[config.mk]
export PLATFORM = ihp-sg13g2
export DESIGN_NAME = prg_save
export DESIGN_NICKNAME = d
export VERILOG_FILES = /design/src/rtl/prg_save.sv
export SDC_FILE = /design/constraint.sdc
export NUM_CORES = 1
export LEC_CHECK = 0
export BUFFER_PORTS_ARGS = -buffer_cell sg13g2_buf_2
export CAP_MARGIN = 5
export CELL_PAD_IN_SITES_DETAIL_PLACEMENT = 0
export CELL_PAD_IN_SITES_GLOBAL_PLACEMENT = 2
export CORE_ASPECT_RATIO = 0.7
export CORE_MARGIN = 18
export CORE_UTILIZATION = 40
export CTS_BUF_LIST = sg13g2_buf_4 sg13g2_buf_8 sg13g2_buf_16
export CTS_CLUSTER_DIAMETER = 80
export DETAILED_ROUTE_END_ITERATION = 8
export PLACE_DENSITY = 0.9
export SLEW_MARGIN = 25
export SYNTH_ARGS = -nofsm -noshare
export SYNTH_HDL_FRONTEND = slang
export SYNTH_SLANG_ARGS = --single-unit
[constraint.sdc]
create_clock -name clk_sys -period 4.45 [get_ports clk_sys]
set_input_delay 0.445 -clock clk_sys [delete_from_list [all_inputs] [get_ports clk_sys]]
set_output_delay 0.445 -clock clk_sys [all_outputs]
set_load 0.01 [all_outputs]
[src/rtl/prg_save.sv]
// prg_save: streams the current BASIC program from RAM as a PRG image (load address + bytes).
module prg_save #(
  parameter logic [15:0] PTR_START = 16'h002B,
  parameter logic [15:0] PTR_END   = 16'h002D
) (
  input  logic        clk_sys,
  input  logic        reset,
  input  logic        start,
  output logic        busy,
  output logic        err,
  output logic [15:0] size,
  output logic [15:0] mem_addr,
  output logic        mem_rd,
  input  logic        mem_ack,
  input  logic [7:0]  mem_din,
  output logic [7:0]  o_data,
  output logic        o_valid,
  input  logic        i_ready,
  output logic        o_last
);
  localparam logic [3:0] IDLE  = 4'd0;
  localparam logic [3:0] RD_SL = 4'd1;
  localparam logic [3:0] RD_SH = 4'd2;
  localparam logic [3:0] RD_EL = 4'd3;
  localparam logic [3:0] RD_EH = 4'd4;
  localparam logic [3:0] CHECK = 4'd5;
  localparam logic [3:0] HDR_L = 4'd6;
  localparam logic [3:0] HDR_H = 4'd7;
  localparam logic [3:0] FETCH = 4'd8;
  localparam logic [3:0] SEND  = 4'd9;
  localparam logic [3:0] DONE  = 4'd10;
  logic [3:0]  state;
  logic [15:0] s, e;
  assign busy = state != IDLE;
  // mem_addr doubles as the data read pointer once the header is under way
  always_ff @(posedge clk_sys)
    if (reset) begin
      state    <= IDLE;
      err      <= 1'b0;
      size     <= 16'd0;
      mem_addr <= 16'd0;
      mem_rd   <= 1'b0;
      o_data   <= 8'd0;
      o_valid  <= 1'b0;
      o_last   <= 1'b0;
      s        <= 16'd0;
      e        <= 16'd0;
    end else
      case (state)
        IDLE:
          if (start) begin
            err      <= 1'b0;
            mem_addr <= PTR_START;
            mem_rd   <= 1'b1;
            state    <= RD_SL;
          end
        RD_SL, RD_SH, RD_EL, RD_EH:
          if (!mem_rd) mem_rd <= 1'b1;
          else if (mem_ack) begin
            mem_rd <= 1'b0;
            if (state == RD_SL) s[7:0]  <= mem_din;
            if (state == RD_SH) s[15:8] <= mem_din;
            if (state == RD_EL) e[7:0]  <= mem_din;
            if (state == RD_EH) e[15:8] <= mem_din;
            mem_addr <= state == RD_SL ? PTR_START + 16'd1 : state == RD_SH ? PTR_END : PTR_END + 16'd1;
            state    <= state + 4'd1;
          end
        CHECK:
          if (e < s) begin
            err   <= 1'b1;
            state <= IDLE;
          end else begin
            size     <= e - s;
            mem_addr <= s;
            o_data   <= s[7:0];
            o_valid  <= 1'b1;
            state    <= HDR_L;
          end
        HDR_L:
          if (i_ready) begin
            o_valid <= 1'b0;
            state   <= HDR_H;
          end
        HDR_H:
          if (!o_valid) begin
            o_valid <= 1'b1;
            o_data  <= s[15:8];
            o_last  <= e == s;
          end else if (i_ready) begin
            o_valid <= 1'b0;
            o_last  <= 1'b0;
            state   <= e == s ? DONE : FETCH;
          end
        FETCH:
          if (!mem_rd) mem_rd <= 1'b1;
          else if (mem_ack) begin
            mem_rd  <= 1'b0;
            o_data  <= mem_din;
            o_valid <= 1'b1;
            o_last  <= mem_addr + 16'd1 == e;
            state   <= SEND;
          end
        SEND:
          if (i_ready) begin
            o_valid <= 1'b0;
            o_last  <= 1'b0;
            if (!o_last) mem_addr <= mem_addr + 16'd1;
            state <= o_last ? DONE : FETCH;
          end
        DONE:    state <= IDLE;
        default: state <= IDLE;
      endcase
endmodule

======== Word level (Yosys, flattened, before mapping) ========
Index checks and enable logic that the tools add are counted.
operators by class
  muxes and demuxes ....................... 46
  order comparisons ....................... 1
  equality and inequality tests ........... 25
  reductions and logical operators ........ 23
  add/sub/neg operators ................... 3
  bitwise gates (word level) .............. 1
operator list
  cell                     count
  $mux W16                 6
  $pmux W16 S4             1
  $mux W4                  9
  $eq A16 B16 Y1           2
  $mux W8                  4
  $pmux W4 S7              1
  $ne A2 B2 Y1 const B     13
  $pmux W8 S3              1
  $add A16 B1 Y16 const B  1
  $eq A4 B3 Y1 const B     4
  $lt A16 B16 Y1           1
  $reduce_and A4 Y1        4
  $sub A16 B16 Y16         1
  $mux W1                  15
  $reduce_bool A4 Y1       3
  $reduce_and A5 Y1        2
  $reduce_and A9 Y1        1
  $eq A4 B2 Y1 const B     2
  $eq A4 B4 Y1 const B     2
  $mux W2                  4
  $reduce_and A7 Y1        1
  $reduce_and A3 Y1        2
  $reduce_bool A3 Y1       2
  $reduce_or A5 Y1         1
  other kinds (13)         16
word-level totals
  word-level logic and storage cells ...... 111
  input port bits ......................... 13
  flip-flop bits (word level) ............. 80
  output and inout bits ................... 45

======== Depth between registers and ports, before layout ========
Gate-level depths: netlist of the first run.
  depth after elaboration ................. 6
  depth in mapped cells ................... 13
  gate-level depth less buffers ........... 8

======== Least setup slack after synthesis of the first run ========
Ideal clock, no wire load.
  path kind ............................... flip-flop to flip-flop
  from .................................... register mem_addr[0]
  to ...................................... register o_last
  arrival ................................. 1.511 ns
  required time ........................... 4.311 ns
  buffers on the path ..................... 2
  cell stages (with the launch flop) ...... 11
  path slack .............................. 2.801 ns
  library setup time ...................... 0.139 ns
  period minus slack after synthesis ...... 1.649 ns
  cell sequence ........................... dfrbpq_1 -> buf_8 -> nand3_1 -> buf_2 -> nor4_2 -> nand3_1 -> xor2_1 -> xnor2_1 -> nor4_2 -> nand4_1 -> a221oi_1
between the ends
  word-level cells in the longest chain between the ends .. 5
RTL lines
  element                 line  source
  start, declared         12    output logic [15:0] mem_addr,
  start signal, assigned  65    mem_addr <= state == RD_SL ? PTR_START + 16'd1 : state == RD_SH ? PTR_END : PTR_END + 16'd1;
  start signal, assigned  74    mem_addr <= s;
  start signal, assigned  107   if (!o_last) mem_addr <= mem_addr + 16'd1;
  $add A16 B1 Y16         100   o_last <= mem_addr + 16'd1 == e;
  $eq A16 B16 Y1          100
  $mux W1                 96    else if (mem_ack) begin
  $mux W1                 95    if (!mem_rd) mem_rd <= 1'b1;
  $pmux W1 S3             49    case (state)
  end signal, assigned    88    o_last <= e == s;
  end, declared           19    output logic o_last
No other way between the ends. The select of a mux whose other input is x is not followed.
A chain may end at the register's enable or synchronous reset.

======== Worst setup path after layout of the first run ========
  from .................................... register s[1]
  to ...................................... register size[2]
between the ends
  word-level cells in the longest chain between the ends .. 3
  elaborated cells between the ends (all ways) .. 4
  classes of those cells .................. add/sub (1); order compare (1); bitwise (1); reduce/logical (1)
RTL lines
  element                      line  source
  start, declared              33    logic [15:0] s, e;
  start signal, assigned       61    if (state == RD_SL) s[7:0] <= mem_din;
  $lt A16 B16 Y1               69    if (e < s) begin
  $not A1 Y1 (no line)         n/a
  $reduce_and A2 Y1 (no line)  n/a
  end signal, assigned         73    size <= e - s;
  end, declared                11    output logic [15:0] size,
Parallel ways exist; a longest one is shown, timed or not.

==> results of run 1 <==
[routing by layer]
layer | GRT usage, % | wire length (µm) | vias up
Metal4 | 0 | 667 | 4
Metal5 | 0 | 53 | -
Metal2 | 20.0 | 12300 | 2545
Metal3 | 15.7 | 12500 | 148
Metal1 | - | - | 2819
[synth_stat cells (21+ instances only)]
master / number
sg13g2_buf_1: 40
sg13g2_nor3_1: 32
sg13g2_nor2_1: 55
sg13g2_nand2b_1: 32
sg13g2_nor2b_1: 24
sg13g2_xnor2_1: 33
sg13g2_nand2_1: 122
sg13g2_dfrbpq_1: 80
sg13g2_a21oi_1: 89
sg13g2_a22oi_1: 21
sg13g2_inv_1: 34
sg13g2_o21ai_1: 47
[registers in the layout, summed over array words and instances, names as in the netlist]
| register | flops |
|---|---|
| mem_addr | 16 |
| e | 16 |
| err | 1 |
| o_data | 8 |
| size | 16 |
| mem_rd | 1 |
| o_last | 1 |
| state | 4 |
| s | 16 |
| o_valid | 1 |
[layout make-up]
type                    instances  area, µm²  area share (%)
inverters                      34        185            1.56
flip-flops and latches         80       3920            33.1
tie cells                      80        581            4.90
clock buffers                  17        749            6.33
repair buffers                 96        800            6.76
multi-input cells             587       5600            47.3
[worst min-delay path, stage by stage (launching register included)]
cell	delay (ns)
sg13g2_dfrbpq_1	0.17
sg13g2_nand3b_1	0.04
sg13g2_o21ai_1	0.05
[through the flow]
| stage | setup slack (ns) | instances | power, mW | area (µm²) | util, % |
|---|---|---|---|---|---|
| finish | 2.03 | 894 | 2.47 | 11800 | 46.6 |
| global route | 1.82 | 894 | 2.58 | 11800 | 46.6 |
| CTS | 2.04 | 894 | 2.47 | 11800 | 46.6 |
| detailed placement | 2.04 | 877 | 1.69 | 11100 | 43.7 |
| global placement | 2.16 | 877 | 1.68 | 11100 | 43.7 |
| floorplan | 2.80 | 849 | 1.56 | 10900 | - |
[power by group through the flow]
stage / clock [mW] / sequential, mW / combinational (mW)
final: 0.780 / 1.11 / 0.579
after global routing: 0.820 / 1.12 / 0.639
after CTS: 0.793 / 1.11 / 0.570
after detailed placement: 0 / 1.12 / 0.567
after global placement: 0 / 1.12 / 0.567
after floorplan: 0 / 1.10 / 0.459
[cells by family after synthesis]
| family | share of synthesized area (%) |
|---|---|
| other | 0.0701 |
| DFF | 37.9 |
| muxes | 0.701 |
| buffers and inverters | 7.96 |
| AOI/OAI and AO/OA | 17.3 |
| and+or+nand+nor | 29.9 |
| xor gates and xnor gates | 6.17 |
[final timing paths]
kind                            endpoint     start  slack [ns]  depth (start not counted)
worst min register to register  size[10]  size[10]        0.30                          2
worst min-delay path            size[10]  size[10]        0.30                          2
worst max-delay path             size[2]      s[1]        2.03                         10
worst max register to register   size[2]      s[1]        2.03                         10
[placed cells by master (no fill, tap or decap), types with 21 or more instances in the layout]
cell / Yosys / final
sg13g2_dfrbpq_1: 80 / 80
sg13g2_nand2_1: 122 / 122
sg13g2_xnor2_1: 33 / 33
sg13g2_nor2_1: 55 / 55
sg13g2_tiehi: 1 / 80
sg13g2_a21oi_1: 89 / 89
sg13g2_nor3_1: 32 / 32
sg13g2_a22oi_1: 21 / 21
sg13g2_nor2b_1: 24 / 24
sg13g2_o21ai_1: 47 / 47
sg13g2_buf_1: 40 / 39
sg13g2_inv_1: 34 / 34
sg13g2_buf_2: 19 / 57
sg13g2_nand2b_1: 32 / 32
==> impl_metrics.env, run 1 <==
export IMPL_run_status="complete, but fails checks"
export IMPL_failed_checks="max-fanout violations"
export IMPL_timing_critical_path_buf_inv=2
export IMPL_p_seq_share_pct=45.0
export IMPL_first_iter_violations=346
export IMPL_cts_tree="done"
export IMPL_fillCellCount=1585
export IMPL_antenna_cells=0
export IMPL_yosysSeqAreaShare_pct=37.9
export IMPL_drive_gt1_share_pct=8.95
export IMPL_crit_type="register to register"
export IMPL_placement_rows=35
export IMPL_final_setup_tns_ns=0
export IMPL_clk_transition_reported_paths_ns=0.03
export IMPL_iteration_count_of_the_initial_detailed_routing_pass=4
export IMPL_detail_route_antenna_nets=0
export IMPL_initial_core_util_pct=40.8
export IMPL_antenna_found_initial=0
export IMPL_cts_hold_repair_buffers=0
export IMPL_grt_ovfl_total=0
export IMPL_static_leakage_power_nw=891
export IMPL_max_clock_freq_mhz=413
export IMPL_power_per_cell_area_nw_per_um2=209
export IMPL_die_area_um2=38900
export IMPL_num_nets_final=909
export IMPL_cts_htree_levels=4
export IMPL_syn_area_per_cell_um2=13.4
export IMPL_totalWireLength_um=25400
export IMPL_critical_path_top_delay_family="compound AO/OA/AOI/OAI gates"
export IMPL_grt_setup_unrepaired="no"
export IMPL_grt_max_degree=17
export IMPL_insertion_delay_ns=0.30
export IMPL_cp_max_fo=8
export IMPL_syn_instance_count=770
export IMPL_worstSetupEndpointType="register"
export IMPL_proportion_of_power_drawn_by_the_clock_network_pct=31.6
export IMPL_grt_util_all_layers_pct=8.83
export IMPL_ys_flop_type="sg13g2_dfrbpq_1"
export IMPL_p_int_mw=1.81
export IMPL_postCtsSetupBuffers=0
export IMPL_start_kind="register"
export IMPL_tapcell_inserted=0
export IMPL_die_w_um=228
export IMPL_cp_cell_sequence="nand2b_2 > a221oi_1 > o21ai_1 > nor3_2 > nor4_2 > a221oi_1 > buf_1 > buf_1 > nand2b_1 > a21oi_1"
export IMPL_hp_class="register to register"
export IMPL_timing_max_slew_rel_slack_pct=65.2
export IMPL_finalWorstPathRequiredPeriod_ns=2.42
export IMPL_yosys_area_top_type_share_pct=37.9
export IMPL_floorplan_die_height_um=171
export IMPL_cp_arrival_ns=2.60
export IMPL_synthesized_flop_and_latch_total=80
export IMPL_final_max_slew_viol_count=0
export IMPL_core_area_um2=25400
export IMPL_final_setup_skew_ns=0.0120
export IMPL_final_setup_viol_count=0
export IMPL_grt_pass1_vias=5539
export IMPL_grt_pass1_wl_um=38900
export IMPL_maxCapViolations=0
export IMPL_mappedNetlistArea_um2=10400
export IMPL_hpwlAfterDp_um=20300
export IMPL_slowest_stage="sg13g2_a221oi_1"
export IMPL_areaGrowthSynthToFinish_pct=14.3
export IMPL_timing_worst_slew_pin_value_ns=0.871
export IMPL_hold_viol_final=0
export IMPL_timing_hold_ws_ns=0.300
export IMPL_ctsRootBufferMaster="sg13g2_buf_8"
export IMPL_crit_path_max_incr_delay_ns=0.43
export IMPL_yosysWarnings=1
export IMPL_power_combinational_fraction_pct=23.4
export IMPL_placement_io_buffers=57
export IMPL_routed_via_density=6.17
export IMPL_ir_drop_uv=9290
export IMPL_power_switching_fraction_pct=26.7
export IMPL_cts_sinks=80
export IMPL_netlist_top_cell_by_area="sg13g2_dfrbpq_1"
export IMPL_pin_count=58
export IMPL_cts_repair_resized=0
export IMPL_max_fanout_violation_count=1
export IMPL_layout_worst_path_cycle_share_pct=54.4
export IMPL_num_vias=5516
export IMPL_place_congestion=0.472
export IMPL_cts_made_buffers=17
export IMPL_worst_endpoint_required_ns=4.63
export IMPL_yosysUniqueCellTypes=33
export IMPL_drcViolationCount=0
export IMPL_synthTopCellsByArea="sg13g2_dfrbpq_1, sg13g2_nand2_1, sg13g2_a21oi_1, sg13g2_xnor2_1, sg13g2_o21ai_1"
export IMPL_cts_root_to_sink_buffers=2
export IMPL_net_switching_power_mw=0.658
export IMPL_wl_per_cell_um=28.5
(Power assumes the default switching activity.)
==> run 2, diff against run 1 <==
Settings changed: CORE_UTILIZATION 40 to 35, PLACE_DENSITY 0.9 to 0.84.
Clock period 4.45 ns to 2.01 ns, I/O delays scaled along.
==> impl_metrics.env, run 2 (synthesis gave the netlist of run 1 again) <==
export IMPL_run_status="complete, but fails checks"
export IMPL_failed_checks="max-fanout violations"
export IMPL_numPlacedInstances=917
export IMPL_final_max_slew_viol_count=0
export IMPL_fillCellCount=1862
export IMPL_max_fanout_violation_count=1
export IMPL_num_nets_final=953
export IMPL_timing_hold_ws_ns=0.143
export IMPL_hpwlAfterDp_um=21600
export IMPL_die_w_um=242
export IMPL_metal4_wirelength_um=577
export IMPL_power_per_cell_area_nw_per_um2=455
export IMPL_core_area_um2=28700
export IMPL_ctsRootBufferMaster="sg13g2_buf_8"
export IMPL_hold_viol_final=0
export IMPL_antenna_found_initial=0
export IMPL_placement_io_buffers=57
export IMPL_fin_cells=938
export IMPL_layout_common_cells="sg13g2_nand2_1, sg13g2_a21oi_1, sg13g2_tiehi"
export IMPL_r2r_end="o_data[7]"
export IMPL_max_clock_freq_mhz=539
export IMPL_num_vias=5597
export IMPL_cts_htree_levels=4
export IMPL_crit_type="register to register"
export IMPL_die_area_um2=43500
export IMPL_critPathCapture="o_data[7]"
export IMPL_maxCapViolations=0
export IMPL_first_iter_violations=333
export IMPL_grt_pass1_wl_um=41200
export IMPL_worstSetupEndpointType="register"
export IMPL_routed_wl_metal3_um=14100
export IMPL_worst_setup_path_startpoint="e[12]"
export IMPL_cp_arrival_ns=2.03
export IMPL_layout_cells_most_common="sg13g2_nand2_1"
export IMPL_cts_root_to_sink_buffers=2
export IMPL_timing_worst_slew_pin_value_ns=0.391
export IMPL_place_congestion=0.484
export IMPL_final_setup_viol_count=0
export IMPL_pin_count=58
export IMPL_worst_endpoint_required_ns=2.18
export IMPL_antenna_cells=0
export IMPL_placement_rows=37
export IMPL_reg2reg_setup_slack_ns=0.15
export IMPL_insertion_delay_ns=0.31
export IMPL_grt_pass1_vias=5845
export IMPL_timing_max_slew_rel_slack_pct=84.4
export IMPL_wl_per_cell_um=28.5
export IMPL_route_layer_metal2_wl_um=12100
export IMPL_initial_core_util_pct=36.1
export IMPL_cts_made_buffers=17
export IMPL_final_setup_tns_ns=0
export IMPL_areaGrowthSynthToFinish_pct=17.8
export IMPL_start_kind="register"
export IMPL_tapcell_inserted=0
export IMPL_clk_transition_reported_paths_ns=0.03
export IMPL_grt_max_degree=17
export IMPL_layout_worst_path_cycle_share_pct=92.3
export IMPL_grt_util_all_layers_pct=8.55
export IMPL_finalWorstPathRequiredPeriod_ns=1.86
export IMPL_cts_sinks=80
export IMPL_timing_reg2reg_worst_path_depth=10
export IMPL_ir_drop_uv=20300
export IMPL_drive_gt1_share_pct=9.70
export IMPL_hp_class="input pin to register"
export IMPL_routed_via_density=5.97
export IMPL_final_setup_skew_ns=0.0116
export IMPL_floorplan_die_height_um=180
export IMPL_grt_ovfl_total=0
export IMPL_cts_tree="done"
export IMPL_iteration_count_of_the_initial_detailed_routing_pass=4
export IMPL_detail_route_antenna_nets=0
export IMPL_worstReg2RegStart="e[12]"
export IMPL_cp_max_fo=7
export IMPL_grt_setup_unrepaired="no"
export IMPL_totalWireLength_um=26800
export IMPL_drcViolationCount=0
export IMPL_static_leakage_power_nw=1070
-- run 2: cell count changes in the layout (fill, tap and decap cells not counted), sizes merged --
| cell | change |
|---|---|
| buf | +44 |
-- run 2: per-layer routing --
metal   track usage (%)  vias to the layer above  share of wire (%)
Metal3             16.0                      104                 53
Metal5                0                        -              0.019
Metal1                -                     2916                  -
Metal2             18.2                     2575                 45
Metal4            0.145                        2                2.2
-- run 2: what timing repair did --
item	in CTS	in global routing
resized for setup	0	10
setup buffers	0	4
endpoints found under the hold margin	0	0
hold buffers	0	0
endpoints found under the setup margin	0	26
-- run 2: through the flow --
step           cell area, µm²  setup slack, ns  util (%)  power (mW)
4_1_cts                 12100           0.0411      42.3        5.56
2_1_floorplan           10900            0.361         -        3.45
3_3_place_gp            11400            0.111      39.7        3.80
3_5_place_dp            11400           0.0701      39.7        3.80
5_1_grt                 12200           0.0123      42.5        5.82
6_report                12200            0.154      42.5        5.55
-- run 2: layout make-up --
type / instances / area [µm²] / area share (%)
Tie cell: 80 / 581 / 4.76
Sequential cell: 80 / 3920 / 32.2
Inverter: 34 / 185 / 1.52
Clock buffer: 17 / 749 / 6.14
Timing Repair Buffer: 140 / 1140 / 9.34
Multi-Input combinational cell: 587 / 5620 / 46.0
-- run 2: worst min path at each step --
stage,slack [ns],endpoint,depth (start not counted),start
2_1_floorplan,0.30,size[10],2,size[10]
3_3_place_gp,0.29,size[11],2,size[11]
3_5_place_dp,0.29,size[11],2,size[11]
4_1_cts,0.11,e[14],3,mem_din[6]
5_1_grt,0.12,s[12],3,mem_din[4]
6_report,0.14,s[3],3,mem_din[3]
-- run 2: report_power, final --
group | switching, mW | internal [mW]
logic | 0.848 | 0.532
clock network | 0.549 | 1.19
registers | 0.0895 | 2.34
-- run 2: critical path, stage by stage, from the launching register on --
cell	delay, ns
sg13g2_dfrbpq_2	0.23
sg13g2_nor2b_1	0.12
sg13g2_a21oi_1	0.12
sg13g2_a221oi_1	0.25
sg13g2_o21ai_1	0.12
sg13g2_a21o_1	0.17
sg13g2_a221oi_1	0.23
sg13g2_buf_4	0.18
sg13g2_buf_1	0.14
sg13g2_nor2_1	0.06
sg13g2_nor3_1	0.10
==> run 3, diff against run 2 <==
Settings changed: CORE_ASPECT_RATIO 0.7 to not set.
==> impl_metrics.env, run 3 (synthesis gave the netlist of run 1 again) <==
export IMPL_worstHoldPathCells=2
export IMPL_crit_type="register to register"
export IMPL_placement_io_buffers=57
export IMPL_clk_transition_reported_paths_ns=0.03
export IMPL_worst_endpoint_required_ns=2.19
export IMPL_routed_via_density=5.97
export IMPL_hold_viol_final=0
export IMPL_layout_common_cells="sg13g2_nand2_1, sg13g2_a21oi_1, sg13g2_dfrbpq_1, sg13g2_tiehi, sg13g2_buf_1"
export IMPL_final_setup_skew_ns=0.00589
export IMPL_failed_checks="max-fanout violations"
export IMPL_initial_core_util_pct=35.5
export IMPL_num_nets_final=957
export IMPL_finalPower_mw=5.47
export IMPL_totalWireLength_um=25300
export IMPL_maxCapViolations=0
export IMPL_hpwlAfterDp_um=20700
export IMPL_cts_tree="done"
export IMPL_layout_worst_path_cycle_share_pct=89.9
export IMPL_cts_sinks=80
export IMPL_p_int_mw=4.05
export IMPL_cp_arrival_ns=1.98
export IMPL_pin_count=58
export IMPL_antenna_cells=0
export IMPL_hp_class="input pin to register"
export IMPL_timing_max_slew_rel_slack_pct=81.5
export IMPL_insertion_delay_ns=0.30
export IMPL_reg2reg_setup_slack_ns=0.20
export IMPL_p_seq_share_pct=44.3
export IMPL_placement_rows=45
export IMPL_num_vias=5626
export IMPL_drcViolationCount=0
export IMPL_final_setup_tns_ns=0
export IMPL_preCtsSetupSlack_ns=0.149
export IMPL_drive_gt1_share_pct=9.55
export IMPL_iteration_count_of_the_initial_detailed_routing_pass=4
export IMPL_worstReg2RegStart="e[12]"
export IMPL_first_iter_violations=266
export IMPL_timing_final_ws_setup_ns=0.204
export IMPL_final_max_slew_viol_count=0
export IMPL_power_switching_fraction_pct=25.9
export IMPL_wl_per_cell_um=26.9
export IMPL_areaGrowthSynthToFinish_pct=18.0
export IMPL_power_combinational_fraction_pct=24.2
export IMPL_place_congestion=0.481
export IMPL_layout_cells_most_common="sg13g2_nand2_1"
export IMPL_power_per_cell_area_nw_per_um2=448
export IMPL_grt_util_all_layers_pct=8.14
export IMPL_cts_root_to_sink_buffers=2
export IMPL_run_status="complete, but fails checks"
export IMPL_net_switching_power_mw=1.42
export IMPL_cts_made_buffers=17
export IMPL_grt_max_degree=17
export IMPL_static_leakage_power_nw=1100
export IMPL_core_area_um2=29100
export IMPL_worstSetupEndpointType="register"
export IMPL_finalWorstPathRequiredPeriod_ns=1.81
export IMPL_die_area_um2=43300
export IMPL_tapcell_inserted=0
export IMPL_min_delay_start="reset"
export IMPL_grt_ovfl_total=0
export IMPL_die_w_um=208
export IMPL_r2r_end="mem_addr[8]"
export IMPL_final_setup_viol_count=0
export IMPL_detail_route_antenna_nets=0
export IMPL_floorplan_die_height_um=208
export IMPL_ir_drop_uv=10900
export IMPL_max_clock_freq_mhz=554
export IMPL_grt_setup_unrepaired="no"
export IMPL_timing_reg2reg_worst_path_depth=10
export IMPL_cts_htree_levels=4
export IMPL_proportion_of_power_drawn_by_the_clock_network_pct=31.5
export IMPL_start_kind="register"
export IMPL_grt_pass1_wl_um=39200
export IMPL_grt_pass1_vias=5872
export IMPL_hold_end="o_data[3]"
export IMPL_timing_worst_slew_pin_value_ns=0.465
export IMPL_antenna_found_initial=0
export IMPL_ctsRootBufferMaster="sg13g2_buf_8"
export IMPL_cp_max_fo=8
export IMPL_max_fanout_violation_count=1
[run 3: power by group through the flow]
| stage | logic [mW] | registers, mW | clock network, mW |
|---|---|---|---|
| 2_1_floorplan | 1.02 | 2.43 | 0 |
| 3_3_place_gp | 1.31 | 2.44 | 0 |
| 3_5_place_dp | 1.31 | 2.44 | 0 |
| 4_1_cts | 1.31 | 2.42 | 1.76 |
| 5_1_grt | 1.48 | 2.44 | 1.81 |
| 6_report | 1.32 | 2.42 | 1.72 |
[run 3: per-stage QoR]
| stage | area, µm² | util (%) | hold WS [ns] | instances |
|---|---|---|---|---|
| 2_1_floorplan | 10900 | - | 0.296 | 849 |
| 3_3_place_gp | 11400 | 39.3 | 0.282 | 924 |
| 3_5_place_dp | 11400 | 39.3 | 0.286 | 924 |
| 4_1_cts | 12200 | 41.8 | 0.0795 | 941 |
| 5_1_grt | 12200 | 41.9 | 0.0787 | 942 |
| 6_report | 12200 | 41.9 | 0.108 | 942 |
[run 3: worst max-delay path, stage by stage (launching register included)]
cell	delay, ns
sg13g2_dfrbpq_1	0.26
sg13g2_nor2b_1	0.14
sg13g2_a21oi_1	0.11
sg13g2_a221oi_1	0.20
sg13g2_o21ai_1	0.11
sg13g2_a21o_1	0.16
sg13g2_a221oi_1	0.23
sg13g2_buf_2	0.18
sg13g2_buf_2	0.13
sg13g2_a21o_1	0.11
sg13g2_a21oi_1	0.06
[run 3: how the worst max path moves through the flow]
stage / to / depth (start not counted) / from
2_1_floorplan: o_last / 10 / mem_addr[0]
5_1_grt: mem_addr[8] / 10 / e[12]
3_3_place_gp: size[13] / 10 / s[0]
6_report: mem_addr[8] / 10 / e[12]
4_1_cts: size[13] / 10 / s[0]
3_5_place_dp: mem_addr[8] / 10 / e[13]
[run 3: metal layers]
metal   part of all wire (%)  vias to the layer above  wire (µm)  track usage [%]
Metal3                    50                      125      12600             14.5
Metal2                    46                     2577      11700             18.2
Metal4                   4.3                        0       1100            0.124
Metal5                     0                        -          0                0
Metal1                     -                     2924          -                -
[run 3: final cells by class]
class / instances / area (µm²)
clock buffers: 17 / 749
fillers: 1868 / 16900
inverters: 34 / 185
multi-input cells: 587 / 5610
flip-flops and latches: 80 / 3920
tie cells: 80 / 581
repair buffers: 144 / 1170
[run 3: what timing repair did]
action	in CTS	in global routing
setup endpoints to repair	0	25
hold buffers	0	0
setup buffers	0	1
gates resized for setup	0	5
